$ cat config.mk
export PLATFORM = ihp-sg13g2
export DESIGN_NAME = alu_ctrl_decode
export DESIGN_NICKNAME = d
export VERILOG_FILES = /design/src/rtl/alu_pkg.sv /design/src/rtl/alu_ctrl_decode_imm_gen.sv /design/src/rtl/alu_ctrl_decode.sv
export SDC_FILE = /design/constraint.sdc
export NUM_CORES = 1
export LEC_CHECK = 0
export BUFFER_PORTS_ARGS = -buffer_cell sg13g2_buf_2
export CORE_ASPECT_RATIO = 1.2
export CORE_MARGIN = 25
export CORE_UTILIZATION = 40
export DETAILED_ROUTE_END_ITERATION = 10
export PLACE_DENSITY = 0.82
export SLEW_MARGIN = 20
export SYNTH_ARGS = -nofsm -noshare
export SYNTH_HDL_FRONTEND = slang
export SYNTH_SLANG_ARGS = --single-unit
$ cat constraint.sdc
create_clock -name clk -period 1 [get_ports clk]
set_input_delay 0.05 -clock clk [delete_from_list [all_inputs] [get_ports clk]]
set_output_delay 0.05 -clock clk [all_outputs]
set_load 0.01 [all_outputs]
$ cat src/rtl/alu_pkg.sv
// alu_pkg: shared definitions for the RV32I ALU-control decode slice.
// Holds the ALU op-code enumeration, the RV32I opcode/funct constants the
// decoder recognises, and the decoded-bundle struct registered by the decode
// stage.
package alu_pkg;

    // ALU operation codes driven on alu_ctrl.
    typedef enum logic [3:0] {
        ALU_ADD = 4'd0,
        ALU_SUB = 4'd1,
        ALU_XOR = 4'd2,
        ALU_OR  = 4'd3,
        ALU_AND = 4'd4,
        ALU_SLL = 4'd5,
        ALU_SRL = 4'd6,
        ALU_BEQ = 4'd7,
        ALU_BNE = 4'd8
    } alu_op_e;

    // RV32I major opcodes that this decoder understands.
    localparam logic [6:0] OPC_OP     = 7'b0110011;
    localparam logic [6:0] OPC_OP_IMM = 7'b0010011;
    localparam logic [6:0] OPC_BRANCH = 7'b1100011;

    // funct3 values for register/immediate arithmetic.
    localparam logic [2:0] F3_ADD_SUB = 3'b000;
    localparam logic [2:0] F3_SLL     = 3'b001;
    localparam logic [2:0] F3_XOR     = 3'b100;
    localparam logic [2:0] F3_SRL     = 3'b101;
    localparam logic [2:0] F3_OR      = 3'b110;
    localparam logic [2:0] F3_AND     = 3'b111;

    // funct3 values for conditional branches.
    localparam logic [2:0] F3_BEQ     = 3'b000;
    localparam logic [2:0] F3_BNE     = 3'b001;

    // funct7 values: base encoding and the SUB/SRA alternate encoding.
    localparam logic [6:0] F7_BASE    = 7'b0000000;
    localparam logic [6:0] F7_ALT     = 7'b0100000;

    // The ALU shifter only moves by one bit position.
    localparam logic [4:0] SHAMT_ONE  = 5'd1;

    // Width of the saturating illegal-instruction counter.
    localparam int ILLEGAL_CNT_W = 16;

    // Decoded instruction bundle handed to the execute stage.
    typedef struct packed {
        alu_op_e     alu_ctrl;
        logic [4:0]  rs1;
        logic [4:0]  rs2;
        logic [4:0]  rd;
        logic [31:0] imm;
        logic        use_imm;
        logic        reg_write;
        logic        is_branch;
        logic        illegal;
    } id_bundle_t;

endpackage

$ cat src/rtl/alu_ctrl_decode_imm_gen.sv
// imm_gen: combinational immediate generator.
// I-type words (OP-IMM) yield sign-extended imm[11:0]; B-type words (BRANCH)
// yield sign-extended {imm[12:1],0}; every other opcode yields zero.
module imm_gen
    import alu_pkg::*;
#(
    parameter int XLEN = 32
) (
    input  logic [31:0]     instr,
    output logic [XLEN-1:0] imm
);

    // 13-bit immediate before sign extension; bit 12 is the sign bit.
    logic [12:0] raw_imm;

    // rs1/funct3 bits carry no immediate information in I or B formats.
    logic unused_bits;
    assign unused_bits = ^instr[19:12];

    // Gather the immediate field according to the instruction format.
    always_comb begin
        raw_imm = '0;
        case (instr[6:0])
            OPC_OP_IMM: raw_imm = {instr[31], instr[31:20]};
            OPC_BRANCH: raw_imm = {instr[31], instr[7], instr[30:25],
                                   instr[11:8], 1'b0};
            default:    raw_imm = '0;
        endcase
    end

    // Copy the low bits and replicate the sign bit across the upper ones.
    genvar gi;
    generate
        for (gi = 0; gi < XLEN; gi++) begin : g_imm_bit
            if (gi < 13) begin : g_low
                assign imm[gi] = raw_imm[gi];
            end else begin : g_ext
                assign imm[gi] = raw_imm[12];
            end
        end
    endgenerate

endmodule

$ cat src/rtl/alu_ctrl_decode.sv
// alu_ctrl_decode: single-entry RV32I decode stage for a minimal ALU.
// Decodes ADD/SUB/XOR/OR/AND, their immediate forms, SLLI/SRLI by one and
// BEQ/BNE into an ALU control bundle, registered behind a valid/ready
// handshake that allows back-to-back hand-offs without bubbles.
// Optional feature: define ALU_DECODE_ILLEGAL_CNT_EN to add a 16-bit
// saturating count of accepted illegal instructions on output illegal_cnt.
module alu_ctrl_decode
    import alu_pkg::*;
#(
    parameter int XLEN = 32
) (
    input  logic            clk,
    input  logic            rst_n,
    input  logic            if_valid,
    input  logic [31:0]     if_instr,
    output logic            if_ready,
    input  logic            flush,
    input  logic            ex_ready,
    output logic            id_valid,
    output logic [3:0]      alu_ctrl,
    output logic [4:0]      rs1,
    output logic [4:0]      rs2,
    output logic [4:0]      rd,
    output logic [XLEN-1:0] imm,
    output logic            use_imm,
    output logic            reg_write,
    output logic            is_branch,
`ifdef ALU_DECODE_ILLEGAL_CNT_EN
    output logic            illegal,
    output logic [15:0]     illegal_cnt
`else
    output logic            illegal
`endif
);

    // Instruction fields.
    logic [6:0] opcode;
    logic [2:0] funct3;
    logic [6:0] funct7;
    logic [4:0] rs1_field;
    logic [4:0] rs2_field;
    logic [4:0] rd_field;

    assign opcode    = if_instr[6:0];
    assign rd_field  = if_instr[11:7];
    assign funct3    = if_instr[14:12];
    assign rs1_field = if_instr[19:15];
    assign rs2_field = if_instr[24:20];
    assign funct7    = if_instr[31:25];

    // Classification of the incoming word.
    alu_op_e    op_sel;
    logic       op_legal;
    logic       op_imm;
    logic       op_branch;

    // Immediate from the generator and the assembled bundle.
    logic [XLEN-1:0] imm_w;
    id_bundle_t      dec_bundle;

    // Pipeline register state.
    logic       id_valid_reg;
    logic       id_valid_next;
    id_bundle_t bundle_reg;
    id_bundle_t bundle_next;
    logic       capture;

    imm_gen #(
        .XLEN (XLEN)
    ) u_imm_gen (
        .instr (if_instr),
        .imm   (imm_w)
    );

    // Recognise the supported opcode/funct3/funct7 combinations.
    always_comb begin
        op_sel    = ALU_ADD;
        op_legal  = 1'b0;
        op_imm    = 1'b0;
        op_branch = 1'b0;
        case (opcode)
            OPC_OP: begin
                if (funct7 == F7_BASE) begin
                    op_legal = 1'b1;
                    case (funct3)
                        F3_ADD_SUB: op_sel = ALU_ADD;
                        F3_XOR:     op_sel = ALU_XOR;
                        F3_OR:      op_sel = ALU_OR;
                        F3_AND:     op_sel = ALU_AND;
                        default:    op_legal = 1'b0;
                    endcase
                end else if ((funct7 == F7_ALT) && (funct3 == F3_ADD_SUB)) begin
                    op_legal = 1'b1;
                    op_sel   = ALU_SUB;
                end
            end
            OPC_OP_IMM: begin
                op_imm   = 1'b1;
                op_legal = 1'b1;
                case (funct3)
                    F3_ADD_SUB: op_sel = ALU_ADD;
                    F3_XOR:     op_sel = ALU_XOR;
                    F3_OR:      op_sel = ALU_OR;
                    F3_AND:     op_sel = ALU_AND;
                    // The shifter moves by exactly one, so any other shamt
                    // (or a non-zero funct7) is rejected.
                    F3_SLL: begin
                        op_sel   = ALU_SLL;
                        op_legal = (funct7 == F7_BASE) && (rs2_field == SHAMT_ONE);
                    end
                    F3_SRL: begin
                        op_sel   = ALU_SRL;
                        op_legal = (funct7 == F7_BASE) && (rs2_field == SHAMT_ONE);
                    end
                    default:    op_legal = 1'b0;
                endcase
            end
            OPC_BRANCH: begin
                op_branch = 1'b1;
                op_legal  = 1'b1;
                case (funct3)
                    F3_BEQ:  op_sel = ALU_BEQ;
                    F3_BNE:  op_sel = ALU_BNE;
                    default: op_legal = 1'b0;
                endcase
            end
            default: op_legal = 1'b0;
        endcase
    end

    // Assemble the bundle; illegal words carry only their register fields.
    always_comb begin
        dec_bundle     = '0;
        dec_bundle.rs1 = rs1_field;
        dec_bundle.rs2 = rs2_field;
        dec_bundle.rd  = rd_field;
        if (op_legal) begin
            dec_bundle.alu_ctrl  = op_sel;
            dec_bundle.imm       = imm_w[31:0];
            dec_bundle.use_imm   = op_imm;
            dec_bundle.is_branch = op_branch;
            dec_bundle.reg_write = !op_branch && (rd_field != 5'd0);
        end else begin
            dec_bundle.illegal   = 1'b1;
        end
    end

    // The stage accepts whenever it is empty or its occupant leaves now.
    assign if_ready = !id_valid_reg || ex_ready;
    assign capture  = if_valid && if_ready && !flush;

    // Next-state: flush empties the stage, otherwise capture or drain.
    always_comb begin
        id_valid_next = id_valid_reg;
        bundle_next   = bundle_reg;
        if (flush) begin
            id_valid_next = 1'b0;
        end else if (capture) begin
            id_valid_next = 1'b1;
            bundle_next   = dec_bundle;
        end else if (ex_ready) begin
            id_valid_next = 1'b0;
        end
    end

    // Pipeline register; reset clears the valid flag and the whole bundle.
    always_ff @(posedge clk or negedge rst_n) begin
        if (!rst_n) begin
            id_valid_reg <= 1'b0;
            bundle_reg   <= '0;
        end else begin
            id_valid_reg <= id_valid_next;
            bundle_reg   <= bundle_next;
        end
    end

`ifdef ALU_DECODE_ILLEGAL_CNT_EN
    logic [ILLEGAL_CNT_W-1:0] illegal_cnt_reg;

    // Count accepted illegal words; capture already excludes flushed ones.
    always_ff @(posedge clk or negedge rst_n) begin
        if (!rst_n) begin
            illegal_cnt_reg <= '0;
        end else if (capture && dec_bundle.illegal && (illegal_cnt_reg != {ILLEGAL_CNT_W{1'b1}})) begin
            illegal_cnt_reg <= illegal_cnt_reg + 1'b1;
        end
    end

    assign illegal_cnt = illegal_cnt_reg;
`endif

    assign id_valid  = id_valid_reg;
    assign alu_ctrl  = bundle_reg.alu_ctrl;
    assign rs1       = bundle_reg.rs1;
    assign rs2       = bundle_reg.rs2;
    assign rd        = bundle_reg.rd;
    assign imm       = bundle_reg.imm;
    assign use_imm   = bundle_reg.use_imm;
    assign reg_write = bundle_reg.reg_write;
    assign is_branch = bundle_reg.is_branch;
    assign illegal   = bundle_reg.illegal;

endmodule

Yosys cells after proc, flatten, opt, wreduce, memory -nomap -nowiden
Cells that the tools add are included.
Widths: inputs -> output; s select.

word-level totals
  register bits = 56
  bits in latches = 0
  memory bits (writable) = 0
  bits in read-only memories = 0
  input port bits = 37
  output and inout port bits = 57
  logic and storage cells = 59
  memories = 0

cells by class
  add/subtract/negate cells = 0
  multiply operators = 0
  divide/modulo/power cells = 0
  $lt $le $gt $ge = 0
  equal/unequal tests = 10
  shifts and indexed selects = 0
  multiplexer cells = 21
  bitwise operators = 1
  reduce and logical (&&, ||, !) cells = 17

operator list
  cell                number
  $mux 35             1
  $pmux 13 s2         1
  $pmux 3 s5          1
  $eq 7x6->1 const B  2
  $eq 3x3->1 const B  4
  $pmux 4 s3          1
  $mux 1              11
  $pmux 3 s3          1
  $mux 4              2
  $pmux 4 s2          1
  $eq 7x5->1 const B  1
  $eq 7x7->1 const B  1
  $logic_not 7->1     1
  $eq 5x1->1 const B  1
  $logic_and 1x1->1   5
  $reduce_bool 5->1   1
  $reduce_or 2->1     2
  $reduce_or 4->1     1
  $eq 3x1->1 const B  1
  $logic_not 1->1     3
  $logic_not 3->1     1
  $pmux 1 s3          1
  $reduce_bool 3->1   1
  $pmux 1 s2          1
  3 further kinds     3

Longest topological paths before layout
  word-level depth = 6
  depth in mapped cells = 8
  gate-level depth less buffers = 5

Cells and area by module
Synthesis repeated with hierarchy kept, for this count alone.

unflattened totals
  cell total of the unflattened synthesis = 310
  area total of the unflattened synthesis = 5256.8 µm²

by module, submodules not included
  module           instances  cells an instance  area each (µm²)  seq. area each (µm²)
  alu_ctrl_decode  1          252                4785.1           2743.4
  imm_gen          1          58                 471.7            0.0

Worst setup path after synthesis
No wires, ideal clock.

  kind = reg-to-reg
  start point = register id_valid_reg, in the netlist id_valid
  end point = register bundle_reg, in the netlist illegal
  setup time = 0.116 ns
  arrival = 1.018 ns
  required time = 0.884 ns
  slack = -0.134 ns
  stages on the path, launching flop included = 9
  buffers on the path = 3
  period minus slack after synthesis = 1.134 ns
  cells stage by stage = dfrbpq_1 -> nand2b_1 -> nand3b_1 -> buf_2 -> nor2b_1 -> a221oi_1 -> buf_4 -> buf_16 -> and2_1

on the way
  longest elaborated chain between the ends = 5

RTL lines
  item                            line                    text
  from (decl)                     alu_ctrl_decode.sv:62   logic id_valid_reg;
  from (signal assigned)          alu_ctrl_decode.sv:172  id_valid_reg <= id_valid_next;
  $logic_not 1->1                 alu_ctrl_decode.sv:149  assign if_ready = !id_valid_reg || ex_ready;
  $logic_or 1x1->1                alu_ctrl_decode.sv:149
  named net if_ready              alu_ctrl_decode.sv:16   output logic if_ready,
  $logic_and 1x1->1 (2 in a row)  alu_ctrl_decode.sv:150  assign capture = if_valid && if_ready && !flush;
  $reduce_and 2->1 (no line)      --
  to (signal assigned)            alu_ctrl_decode.sv:173  bundle_reg <= bundle_next;
  to (decl)                       alu_ctrl_decode.sv:64   id_bundle_t bundle_reg;

The timed path passes the listed nets, and every way through them passes these cells.
A chain may end at the register's enable or synchronous reset.

Worst setup path in the final report
  start point = register id_valid_reg, in the netlist id_valid
  end point = register bundle_reg, in the netlist illegal

on the way
  longest elaborated chain between the ends = 5

RTL lines
  item                            line
  $logic_not 1->1                 alu_ctrl_decode.sv:149
  $logic_or 1x1->1                alu_ctrl_decode.sv:149
  $logic_and 1x1->1 (2 in a row)  alu_ctrl_decode.sv:150
  $reduce_and 2->1 (no line)      --

Every way passes these cells.

==> results.json <==
{
  "status": "finished, violations left",
  "violations": "setup timing",
  "start_util": 0.414,
  "first_global_vias": 1755,
  "drc": 0,
  "final_antenna_net_count": 0,
  "dp_hpwl_um": 7630,
  "area_growth_pct": 37.3,
  "cp_slowest_stage_delay_ns": 0.19,
  "grt_overflow_total": 0,
  "netlist_instances": 193,
  "synthTopCellsByArea": "dfrbpq_1 54%, mux2_1 8.0%, o21ai_1 5.9%",
  "slew_viol_final": 0,
  "required_ns": 1.10,
  "rsz0062_at_grt": "yes",
  "dr.pass1.iters": 4,
  "end_kind": "flop",
  "hp-class": "input pin to flop",
  "synthFlopType": "dfrbpq_1",
  "fp.dieH_um": 151,
  "critPathLaunch": "id_valid$_DFFE_PN0P_",
  "hp-start": "if_instr[20]",
  "ir_worst_vdd_mv": 6.21,
  "port_buffers": 93,
  "synth-simple-area-share": 0.190,
  "largest_register_ff_count": 13,
  "critPathKind": "flop to flop",
  "synthDistinctLibCells": 29,
  "power.leakage_nw": 250,
  "crit_slowest_cell": "dfrbpq_2",
  "setup_viol_count_final": 16,
  "route.metal4.wl_um": 255,
  "seq_area_frac_synth": 0.536,
  "seqCellArea_um2": 1810,
  "layout_setup_ws_ns": -0.0469,
  "grt_first_pass_wirelength_um": 13000,
  "wirelength_metal2_um": 5940,
  "multi_input_area_um2": 1290,
  "worstPathArrival_ns": 1.15,
  "coreArea_um2": 8160,
  "stdcell_area_um2": 4640,
  "path_cells": "nand2b_1 -> nand3b_1 -> buf_4 -> inv_1 -> a221oi_1 -> buf_2 -> buf_8 -> and2_1",
  "vias": 1823,
  "grt_usage": 0.0619,
  "reg2regPathDepth": 8,
  "synth_top_area_share": 0.536,
  "num-fill-cells": 446,
  "pre_cts_slack_ns": -0.0923,
  "synth_comb_area_leader": "simple AND/OR/NAND/NOR gates",
  "fin_util": 0.569,
  "place.gp.congestion": 0.515,
  "netlist_area_um2": 3380,
  "worstMarginPinSlew_ns": 0.228,
  "numCtsBuffers": 9,
  "grt_start_max_net_pins": 9,
  "clk_latency_ns": 0.22,
  "layout-drive-gt1-share": 0.372,
  "clk_root_buffer_cell": "buf_4",
  "cts-htree-levels": 3,
  "ys_ff_latch": 37,
  "drt-total-wl_um": 9330,
  "whs_path_depth": 3,
  "io_pins": 94,
  "final.setup_skew_ns": 0.00504,
  "worst_setup_path_start_kind": "flop",
  "reg2reg_from": "id_valid$_DFFE_PN0P_",
  "ys_warn_count": 1,
  "synth_xor_area_frac": 0,
  "max-cap-violations": 0,
  "synthMuxAreaShare": 0.0805,
  "power.density_nw_per_um2": 699,
  "routedWlPerCell_um": 28.9,
  "cp.depth": 8,
  "synth-compound-area-share": 0.106,
  "die_x_um": 134,
  "antenna_found_initial": 0,
  "drv_fanout": 0,
  "taps": 0,
  "post-route-period-util": 1.05,
  "dpl_cell_area_um2": 4280,
  "cts_max_path_buffers": 2,
  "cts_tree": "done",
  "crit_family": "buffers and inverters",
  "synth_area_leader_cell": "dfrbpq_1",
  "cts.reportedPaths.clkPinSlew_ns": 0.04,
  "min_period_ns": 1.05,
  "dieArea_um2": 20200,
  "max_freq_mhz": 955,
  "final-hold-violation-count": 0,
  "syn_area_per_cell_um2": 17.5,
  "antenna_cells": 0,
  "crit_path_max_fanout": 5,
  "power_mw": 3.25,
  "cts_num_sinks": 37,
  "fin_setup_tns_ns": -0.308,
  "drt_iter0_markers": 107,
  "slew_headroom": 0.909,
  "rows": 26,
  "vias_per_cell": 5.64,
  "fin_nets": 355,
  "wl_metal3_um": 3140,
  "cp.buffers_inverters": 4,
  "synth_nets": 230
}
[cell usage in the layout (no fill, tap or decap), drive strengths merged]
cell,count
mux2,15
nor2,7
and3,1
inv,11
or4,2
nand4,1
dlygate4sd3,5
dfrbpq,37
nor3,4
a22oi,5
nor2b,2
and2,4
nand3b,2
nand2b,5
or2,4
o21ai,22
nor4,7
buf,149
a221oi,3
or3,1
a21oi,4
a21o,2
nand3,3
nand2,27
[logic make-up (layout without fill, tap and decap cells)]
family,Yosys count,in the layout
compound gates,36,36
mux,15,15
buf+inv,35,165
flops,37,37
simple gates,70,70
[synth_stat cells (4+ instances only)]
cell      number
inv_1          8
mux2_1        15
a21oi_1        4
o21ai_1       22
buf_1         23
and2_1         4
dfrbpq_1      37
nor2_1         7
nand2_1       27
a22oi_1        5
nor4_1         5
nand2b_1       5
[path summary, 6_finish.rpt]
path / to / slack, ns
hold reg to reg: imm[7]$_DFFE_PN0P_ / 0.28
setup / recovery: illegal$_DFFE_PN0P_ / -0.05
setup reg to reg: illegal$_DFFE_PN0P_ / -0.05
hold / removal: imm[0]$_DFFE_PN0P_ / 0.03
min in group asynchronous: rs2[1]$_DFFE_PN0P_ / 0.06
max in group asynchronous: rs2[2]$_DFFE_PN0P_ / 0.64
[worst register-to-register path: cells and delay by family, from the launching register on]
| family | cells | stage delay (ns) |
|---|---|---|
| AND/OR/NAND/NOR | 3 | 0.21 |
| buffers and inverters | 4 | 0.40 |
| AO/OA/AOI/OAI | 1 | 0.14 |
| flip-flops | 1 | 0.19 |
[per-stage QoR]
step / hold slack (ns) / cells
5_1_grt: 0.00296 / 323
4_1_cts: 0.00396 / 318
3_3_place_gp: 0.172 / 299
2_1_floorplan: 0.103 / 193
3_5_place_dp: 0.176 / 299
6_report: 0.0255 / 323
[routing by layer]
layer / GRT usage / part of all wire / vias up
Metal1: - / - / 937
Metal2: 0.188 / 0.64 / 843
Metal3: 0.0742 / 0.34 / 43
Metal4: 0 / 0.027 / 0
Metal5: 0 / 0 / -
[where the power goes]
group | internal (mW) | total, mW | switching [mW]
sequential | 2.11 | 2.14 | 0.0341
combinational | 0.198 | 0.377 | 0.180
clock | 0.383 | 0.725 | 0.341
total | 2.69 | 3.25 | 0.555
[final cells by class]
class / instances / area share
multi-input combinational: 121 / 0.277
clock buffer: 13 / 0.0344
clock inverter: 3 / 0.00352
timing repair buffer: 141 / 0.285
sequential: 37 / 0.391
inverter: 8 / 0.00938
[timing repair]
action                                 CTS  global route
hold buffers                             2             4
endpoints found under the hold margin    1             4
resized for setup                        5             7
setup endpoints to repair               29            34
setup buffers                            1             2
pin swaps                               19             3
Note: power is estimated with default switching activity, not from simulation.
